**src/rtl/id_ex_control_stage.sv**
```systemverilog
// ID-stage main control decoder plus the ID/EX control pipeline register.
// Detects load-use hazards, stalls IF/ID, and inserts bubbles on hazard or flush.
module id_ex_control_stage #(
    parameter int unsigned HAZARD_EN = 1,
    parameter int unsigned REG_W     = 5
) (
    input  logic             clk,
    input  logic             rst_n,
    input  logic             id_valid,
    input  logic [31:0]      id_instr,
    input  logic             flush,
    output logic             stall_if_id,
    output logic             ex_valid,
    output logic [1:0]       ex_alu_op,
    output logic [3:0]       ex_function,
    output logic             ex_alu_src,
    output logic             ex_mem_read,
    output logic             ex_mem_write,
    output logic             ex_mem_to_reg,
    output logic             ex_reg_write,
    output logic             ex_branch,
    output logic             ex_jump,
    output logic [REG_W-1:0] ex_write_reg,
    output logic [REG_W-1:0] ex_rs,
    output logic [REG_W-1:0] ex_rt,
    output logic             illegal_seen
);

    localparam logic [5:0] OpRtype = 6'b000000;
    localparam logic [5:0] OpLw    = 6'b100011;
    localparam logic [5:0] OpSw    = 6'b101011;
    localparam logic [5:0] OpAddi  = 6'b001000;
    localparam logic [5:0] OpSlti  = 6'b001010;
    localparam logic [5:0] OpBeq   = 6'b000100;
    localparam logic [5:0] OpJ     = 6'b000010;

    typedef struct packed {
        logic             valid;
        logic [1:0]       alu_op;
        logic [3:0]       func;
        logic             alu_src;
        logic             mem_read;
        logic             mem_write;
        logic             mem_to_reg;
        logic             reg_write;
        logic             branch;
        logic             jump;
        logic [REG_W-1:0] write_reg;
        logic [REG_W-1:0] rs;
        logic [REG_W-1:0] rt;
    } ctrl_t;

    logic [5:0]       id_op;
    logic [REG_W-1:0] id_rs;
    logic [REG_W-1:0] id_rt;
    logic [REG_W-1:0] id_rd;
    logic [3:0]       id_func;
    logic             unused_instr_bits;

    assign id_op   = id_instr[31:26];
    assign id_rs   = id_instr[25:21];
    assign id_rt   = id_instr[20:16];
    assign id_rd   = id_instr[15:11];
    assign id_func = id_instr[3:0];
    assign unused_instr_bits = ^id_instr[10:4];

    ctrl_t dec;
    logic  dec_legal;
    logic  dec_uses_rt;

    always_comb begin
        dec         = '0;
        dec_legal   = 1'b1;
        dec_uses_rt = 1'b0;
        case (id_op)
            OpRtype: begin
                dec.alu_op    = 2'b00;
                dec.func      = id_func;
                dec.reg_write = 1'b1;
                dec.write_reg = id_rd;
                dec_uses_rt   = 1'b1;
            end
            OpLw: begin
                dec.alu_op     = 2'b11;
                dec.alu_src    = 1'b1;
                dec.mem_read   = 1'b1;
                dec.mem_to_reg = 1'b1;
                dec.reg_write  = 1'b1;
                dec.write_reg  = id_rt;
            end
            OpSw: begin
                dec.alu_op    = 2'b11;
                dec.alu_src   = 1'b1;
                dec.mem_write = 1'b1;
                dec_uses_rt   = 1'b1;
            end
            OpAddi: begin
                dec.alu_op    = 2'b11;
                dec.alu_src   = 1'b1;
                dec.reg_write = 1'b1;
                dec.write_reg = id_rt;
            end
            OpSlti: begin
                dec.alu_op    = 2'b10;
                dec.alu_src   = 1'b1;
                dec.reg_write = 1'b1;
                dec.write_reg = id_rt;
            end
            OpBeq: begin
                dec.alu_op  = 2'b01;
                dec.branch  = 1'b1;
                dec_uses_rt = 1'b1;
            end
            OpJ: begin
                dec.alu_op = 2'b00;
                dec.jump   = 1'b1;
            end
            default: dec_legal = 1'b0;
        endcase
        dec.valid = 1'b1;
        dec.rs    = id_rs;
        dec.rt    = id_rt;
        // r0 is hard-wired zero; everything else about the instruction still loads.
        if (dec.write_reg == '0) begin
            dec.reg_write = 1'b0;
        end
        if (!dec_legal) begin
            dec = '0;
        end
    end

    ctrl_t ex_q, ex_d;
    logic  illegal_q, illegal_d;
    logic  hazard;

    // Only a load in EX with a non-zero destination can create a load-use hazard.
    assign hazard = (HAZARD_EN != 0) && id_valid && ex_q.valid && ex_q.mem_read &&
                    (ex_q.rt != '0) &&
                    ((ex_q.rt == id_rs) || ((ex_q.rt == id_rt) && dec_uses_rt));

    assign stall_if_id = hazard && !flush;

    always_comb begin
        ex_d      = ex_q;
        illegal_d = illegal_q;
        if (flush || hazard || !id_valid) begin
            ex_d = '0;
        end else begin
            ex_d = dec;
            if (!dec_legal) begin
                illegal_d = 1'b1;
            end
        end
    end

    always_ff @(posedge clk) begin
        if (!rst_n) begin
            ex_q      <= '0;
            illegal_q <= 1'b0;
        end else begin
            ex_q      <= ex_d;
            illegal_q <= illegal_d;
        end
    end

    assign ex_valid      = ex_q.valid;
    assign ex_alu_op     = ex_q.alu_op;
    assign ex_function   = ex_q.func;
    assign ex_alu_src    = ex_q.alu_src;
    assign ex_mem_read   = ex_q.mem_read;
    assign ex_mem_write  = ex_q.mem_write;
    assign ex_mem_to_reg = ex_q.mem_to_reg;
    assign ex_reg_write  = ex_q.reg_write;
    assign ex_branch     = ex_q.branch;
    assign ex_jump       = ex_q.jump;
    assign ex_write_reg  = ex_q.write_reg;
    assign ex_rs         = ex_q.rs;
    assign ex_rt         = ex_q.rt;
    assign illegal_seen  = illegal_q;

endmodule

```
**config.mk**
```make
export PLATFORM = ihp-sg13g2
export DESIGN_NAME = id_ex_control_stage
export DESIGN_NICKNAME = d
export VERILOG_FILES = /design/src/rtl/id_ex_control_stage.sv
export SDC_FILE = /design/constraint.sdc
export NUM_CORES = 1
export LEC_CHECK = 0
export BUFFER_PORTS_ARGS = -buffer_cell sg13g2_buf_2
export CAP_MARGIN = 20
export CORE_MARGIN = 30
export CORE_UTILIZATION = 43
export CTS_BUF_LIST = sg13g2_buf_8
export CTS_CLUSTER_DIAMETER = 150
export DETAILED_ROUTE_END_ITERATION = 7
export PLACE_DENSITY = 0.71
export SYNTH_ARGS = -nofsm -noshare
export SYNTH_HDL_FRONTEND = slang
export SYNTH_SLANG_ARGS = --single-unit
export TNS_END_PERCENT = 20
```
**constraint.sdc**
```tcl
create_clock -name clk -period 1.33 [get_ports clk]
set_input_delay 0.133 -clock clk [delete_from_list [all_inputs] [get_ports clk]]
set_output_delay 0.133 -clock clk [all_outputs]
set_load 0.02 [all_outputs]
```
==> results of run 1 <==
==> metrics by stage <==
stage,setup slack [ns],std cells,hold slack [ns]
2_1_floorplan,0.116,166,0.194
3_3_place_gp,0.0700,231,0.290
3_5_place_dp,0.0570,231,0.291
4_1_cts,0.0157,238,0.133
5_1_grt,-0.0799,242,0.131
6_report,-0.0187,242,0.140
==> power groups by stage <==
stage,Sequential (mW),Combinational [mW],Clock [mW]
2_1_floorplan,1.16,0.0509,0
3_3_place_gp,1.16,0.104,0
3_5_place_dp,1.16,0.108,0
4_1_cts,1.15,0.109,0.478
5_1_grt,1.15,0.129,0.506
6_report,1.15,0.119,0.465
==> cell usage in the layout (no fill, tap or decap), types with 3 or more instances in the layout <==
cell type	n
nor2_1	15
tiehi	28
or2_1	3
nor4_2	5
nor3_1	3
buf_2	63
nor2_2	9
xor2_1	10
buf_1	11
a21oi_1	5
buf_8	9
nor4_1	3
and2_1	3
a22oi_1	7
inv_1	12
dfrbpq_1	26
o21ai_1	5
nand2_1	9
nand3_1	3
==> worst max-delay path by stage <==
stage / slack, ns / end / cells past startpoint / from
floorplan: 0.12 / ex_mem_write / 6 / ex_rt[3]
global placement: 0.07 / ex_reg_write / 8 / ex_rt[3]
detailed placement: 0.06 / ex_jump / 7 / ex_rt[3]
CTS: 0.02 / stall_if_id / 7 / ex_rt[1]
global route: -0.08 / stall_if_id / 8 / ex_rt[3]
finish: -0.02 / stall_if_id / 8 / ex_rt[3]
==> kinds of logic (layout without fill, tap and decap cells) <==
family / Yosys count / in the layout / synth area share, %
DFF: 28 / 28 / 55.7
other: 1 / 28 / 0.295
AOI/OAI and AO/OA: 21 / 21 / 8.97
buffers and inverters: 19 / 95 / 5.52
and+or+nand+nor: 60 / 60 / 23.6
xor gates and xnor gates: 10 / 10 / 5.89
==> cells in the mapped netlist, types with 4 or more instances <==
cell      instances
dfrbpq_1         28
nor2_1           15
inv_1            12
xor2_1           10
nand2_1           9
nor2_2            9
a22oi_1           7
a21oi_1           5
nor4_1            5
o21ai_1           5
buf_1             4
==> worst max-delay path, delay by kind of cell (launching register included) <==
| family | cells | cell delay [ns] |
|---|---|---|
| buffers and inverters | 3 | 0.29 |
| AND/OR/NAND/NOR | 3 | 0.38 |
| AO/OA/AOI/OAI | 1 | 0.10 |
| XOR/XNOR | 1 | 0.10 |
| flip-flops | 1 | 0.20 |
==> layout make-up <==
class / count / area [sq um] / area share (%)
inverter: 12 / 65.3 / 1.88
tie: 28 / 203 / 5.84
sequential: 28 / 1380 / 39.5
timing repair buffer: 78 / 746 / 21.4
clock buffer: 5 / 118 / 3.39
multi-input combinational: 91 / 974 / 28.0
==> timing repair <==
action | 4_1_cts | 5_1_grt
setup endpoints to repair | 1 | 17
gates cloned | 0 | 0
pin swaps | 2 | 1
setup buffers | 3 | 4
gates resized for setup | 4 | 10
==> metal layers <==
metal   vias to the layer above  track usage (%)
Metal2                      509             11.0
Metal1                      668                -
Metal3                       20             6.84
Metal4                        0                0
Metal5                        -                0
==> qor.csv, run 1 <==
stage,metric,value,unit
setup_path,R2R setup slack,0.04,ns
floorplanning,DIE HEIGHT,136,microns
setup_path,Crit-path slowest cell,dfrbpq_2,
floorplanning,row count,19,
timing,Slew Limit Fails,0,
timing,Final setup violation count,1,
finish,Fillers,277,
power,Comb power frac,6.8,%
grt,first-pass GRT wire length,8270,microns
timing,worst setup margin,-0.0187,ns
timing,Fin Clk Skew,0.00205,ns
clock_tree,CTS sink cnt,28,
placement,post-place instance area,0.00324,sq mm
yosys,"Cell Area, Synth",0.00246,sq mm
drt,WL final,6020,microns
timing,crit path time final,1.35,ns
timing,Worst Max-Slew Pin Slew,0.233,ns
yosys,post-synth top area share,55.7,%
power,Peak VDD IR,4.65,mV
setup_path,"slowest stage delay, CP",0.20,ns
power,leakage,141,nW
yosys,Mean Syn Cell Area,17.7,sq um
grt,GRT overflow,0,
floorplanning,total I/O pin count,67,
grt,vias in the first global route,1175,
setup_path,CP Max Fanout,3,
timing,crit share post-route,101,%
yosys,synthesized instance count,139,
finish,utilization after layout,64.3,%
drt,number of remaining DRC errors,0,
timing,RSZ-0062 raised after global routing,true,
drt,via density per instance,4.95,
drt,routed length per instance,24.9,microns
timing,fmax,741,MHz
yosys,"top cells by area, synth","dfrbpq_1 (56%), xor2_1 (5.9%), nor2_1 (4.4%), nor2_2 (4.0%), a22oi_1 (3.1%)",
setup_path,reg2reg path depth,9,
floorplanning,# Taps,0,
clock_tree,CTS tree,done,
power,power density cells,498,mW/mm^2
clock_tree,H-tree Lvls,2,
power,Net Sw Frac,14.7,%
hold_path,HP Start,id_instr[0],
job,Max Cap Viol,0,
grt,largest net degree at the start of global routing,9,
hold_path,Worst Hold Class,in -> reg,
setup_path,Worst EP arrival,1.22,ns
finish,layout net count,280,
setup_path,R2R Path End,ex_reg_write,
timing,Worst slew margin,90.7,%
grt,initial antenna violation count,0,
finish,Layout area overhead,41.3,%
power,Clock Power Share,26.8,%
clock_tree,clock slew at reported path FFs,0.03,ns
setup_path,worst r2r src,ex_rt[3],
clock_tree,Clock Tree Buf Depth,2,
power,total design power,1.73,mW
clock_tree,CTS Hold Buffers Added,0,
placement,GPL Wtd Cong,0.554,
finish,ant diodes,0,
drt,initial drt markers,69,
yosys,most used flip-flop cell after synthesis,dfrbpq_1,
yosys,Netlist cell types,26,
yosys,Ys Warns,1,
setup_path,CP required,1.20,ns
setup_path,crit path cell chain,buf_8 -> xor2_1 -> nor4_2 -> nand3_1 -> buf_2 -> o21ai_1 -> nor2b_2 -> buf_2,
finish,layout cell share with drive strength beyond 1,37.2,%
hold_path,Hold Path Stages,3,
power,Reg power frac,66.3,%
drt,uppermost routed layer,Metal4,
drt,Antenna Nets Post-Route,0,
clock_tree,root buffer cell,buf_8,
yosys,"flops & latches, synth",28,
power,Net Switching,255,uW
finish,Finished Cell Area,0.00348,sq mm
drt,Metal3 Wirelength,2600,microns
power,Internal,1.48,mW
setup_path,Critical Path Source Type,register,
setup_path,endpoint class of the critical path,output pin,
yosys,sequential element share of the synthesized area,55.7,%
placement,post-DP HPWL,5080,microns
clock_tree,TritonCTS buffer count,5,
drt,Metal2 wire length,3340,microns
floorplanning,core area,0.00541,sq mm
floorplanning,DIE WIDTH,136,microns
placement,Port Buffers,59,
timing,Final Hold Vio Count,0,
setup_path,crit-path most repeated cell,buf_2,
setup_path,worst setup path class,reg -> out,
run_status,outcome,"finished, violations left",
drt,DRT Pass-1 Iters,4,
drt,Metal4 wire len,74,microns
yosys,"area leader, netlist",dfrbpq_1,
clock_tree,Skew-Pair Late Insertion Delay,0.14,ns
floorplanning,Die ar.,0.0184,sq mm
drt,vias,1197,
timing,Sum Neg Setup Slack,-0.0187,ns
floorplanning,Initial Utilization,45.5,%
run_status,failing checks,negative setup slack,
grt,global-route usage over all layers,4.35,%
hold_path,Worst Hold Endpoint,ex_function[0],
timing,max-fanout violation count,0,
Note: power is estimated with default switching activity, not from simulation.
==> run 2: changes to the inputs <==
==> constraint.sdc (replaced) <==
create_clock -name clk -period 1.33 [get_ports clk]
set_input_delay 0.1995 -clock clk [delete_from_list [all_inputs] [get_ports clk]]
set_output_delay 0.1995 -clock clk [all_outputs]
set_load 0.02 [all_outputs]
==> run 2 against run 1 <==
The flow still finishes with violations (negative setup slack). First-iteration DRC count up 8.7%. Cell area fell by 2.8%. Global-route usage unchanged. Worst setup slack improved by 0.016 ns. Flip-flop and latch count unchanged. Critical path depth shrank 1. Non-clock buffer count is 6 lower. Largest cell class unchanged.
==> qor.csv, run 2 (synthesized netlist as in run 1, its figures left out) <==
stage,metric,value,unit
run_status,outcome,"finished, violations left",
run_status,failing checks,negative setup slack,
grt,first-pass GRT wire length,8400,microns
finish,Finished Layout Cells,236,
timing,crit share post-route,100,%
clock_tree,root buffer cell,buf_8,
floorplanning,total I/O pin count,67,
finish,ant diodes,0,
timing,fmax,750,MHz
setup_path,Critical Path Source Type,register,
timing,Final Hold Vio Count,0,
placement,post-place instance area,0.00320,sq mm
timing,Slew Limit Fails,0,
finish,Finished Cell Area,0.00338,sq mm
placement,Port Buffers,59,
finish,layout net count,274,
finish,Multi-input gate area,969,sq um
floorplanning,# Taps,0,
drt,WL final,6110,microns
clock_tree,H-tree Lvls,2,
timing,final hold slack,0.212,ns
grt,vias in the first global route,1248,
clock_tree,Skew-Pair Late Insertion Delay,0.14,ns
drt,Antenna Nets Post-Route,0,
floorplanning,Die ar.,0.0184,sq mm
setup_path,worst setup path class,reg -> out,
timing,worst setup margin,-0.00274,ns
drt,via density per instance,5.20,
power,leakage,146,nW
finish,"most common cell after layout, fill and taps aside",buf_2,
floorplanning,row count,19,
power,total design power,1.73,mW
timing,Fin Clk Skew,0.00229,ns
clock_tree,Clock Tree Buf Depth,2,
hold_path,Worst Hold Endpoint,ex_function[2],
hold_path,Worst Hold Class,in -> reg,
placement,post-DP HPWL,5240,microns
power,power density cells,511,mW/mm^2
setup_path,reg2reg path depth,8,
drt,DRT Pass-1 Iters,4,
setup_path,endpoint class of the critical path,output pin,
floorplanning,DIE HEIGHT,136,microns
power,Peak VDD IR,3.74,mV
setup_path,worst r2r src,ex_rt[3],
placement,GPL Wtd Cong,0.558,
finish,Fillers,277,
timing,Worst slew margin,89.2,%
timing,Final setup violation count,1,
timing,RSZ-0062 raised after global routing,true,
setup_path,Crit-path slowest cell,dfrbpq_2,
grt,global-route usage over all layers,4.35,%
setup_path,CP Max Fanout,4,
clock_tree,CTS tree,done,
finish,FF+latch area,0.00138,sq mm
clock_tree,CTS sink cnt,28,
timing,max-fanout violation count,0,
setup_path,CP required,1.13,ns
grt,largest net degree at the start of global routing,8,
hold_path,Hold Path Stages,3,
floorplanning,Initial Utilization,45.5,%
timing,crit path time final,1.33,ns
setup_path,Worst EP arrival,1.13,ns
drt,number of remaining DRC errors,0,
drt,vias,1228,
floorplanning,core area,0.00541,sq mm
placement,post-placement cell count,228,
timing,Worst Max-Slew Pin Slew,0.270,ns
setup_path,R2R setup slack,0.09,ns
clock_tree,clock slew at reported path FFs,0.03,ns
drt,routed length per instance,25.9,microns
grt,initial antenna violation count,0,
finish,"commonest cells after routing, fill and taps aside","buf_2 (59), tiehi (28), dfrbpq_1 (22)",
setup_path,R2R Path End,ex_write_reg[1],
setup_path,"slowest stage delay, CP",0.21,ns
finish,layout cell share with drive strength beyond 1,36.9,%
drt,initial drt markers,75,
job,Max Cap Viol,0,
clock_tree,TritonCTS buffer count,5,
grt,GRT overflow,0,
hold_path,HP Start,id_instr[2],
floorplanning,DIE WIDTH,136,microns
setup_path,crit path cell chain,xor2_1 -> nor4_2 -> buf_2 -> nand2_1 -> o21ai_1 -> nor2b_2 -> buf_8,
timing,Sum Neg Setup Slack,-0.00274,ns
finish,Layout area overhead,37.3,%
-- run 2: changes by cell type in the layout (fill, tap and decap cells not counted) --
cell,delta
buf_2,-4
dfrbpq_1,-4
dfrbpq_2,+4
buf_8,-3
a21oi_1,-1
a21oi_2,+1
buf_1,+1
nor4_1,+1
nor4_2,-1
-- run 2: critical path: cells and delay by family (launching register included) --
kind                      cells  cell delay, ns
buffers and inverters         2            0.22
DFF                           1            0.21
and+or+nand+nor               3            0.38
AOI/OAI and AO/OA             1            0.07
xor gates and xnor gates      1            0.12
-- run 2: worst max path at each step --
stage	from	end	slack, ns	depth (start not counted)
final	ex_rt[3]	stall_if_id	-0.003	7
after global placement	id_instr[19]	ex_reg_write	0.07	7
after CTS	ex_rt[3]	stall_if_id	0.001	7
after floorplan	ex_rt[3]	ex_mem_write	0.12	6
after global routing	ex_rt[3]	stall_if_id	-0.05	6
after detailed placement	id_instr[19]	ex_reg_write	0.02	7
-- run 2: power by group --
group,switching (mW),internal [mW]
Clock,0.189,0.278
Sequential,0.00196,1.15
Combinational,0.0653,0.0459
-- run 2: layout make-up --
type	count	area share [%]
inverter	12	1.93
clock buffer	5	3.49
multi-input combinational	91	28.6
timing repair buffer	72	19.1
sequential	28	40.9
tie	28	6.01
-- run 2: routing by layer --
| metal | wire, microns | track usage (%) | up-vias |
|---|---|---|---|
| Metal3 | 2700 | 6.93 | 24 |
| Metal2 | 3360 | 10.9 | 550 |
| Metal4 | 55 | 0 | 0 |
| Metal1 | - | - | 654 |
| Metal5 | 0 | 0 | - |
-- run 2: stage by stage --
step,worst slack [ns],utilization (%)
2_1_floorplan,0.116,-
3_3_place_gp,0.0669,59.1
3_5_place_dp,0.0239,59.1
4_1_cts,0.00120,61.6
5_1_grt,-0.0524,62.5
6_report,-0.00274,62.5
-- run 2: timing repair --
item                                    CTS  global route
setup buffers                             1             2
gates cloned                              0             0
hold buffers                              0             0
resized for setup                         2             9
pin swaps                                 1             4
endpoints found under the setup margin    1            16
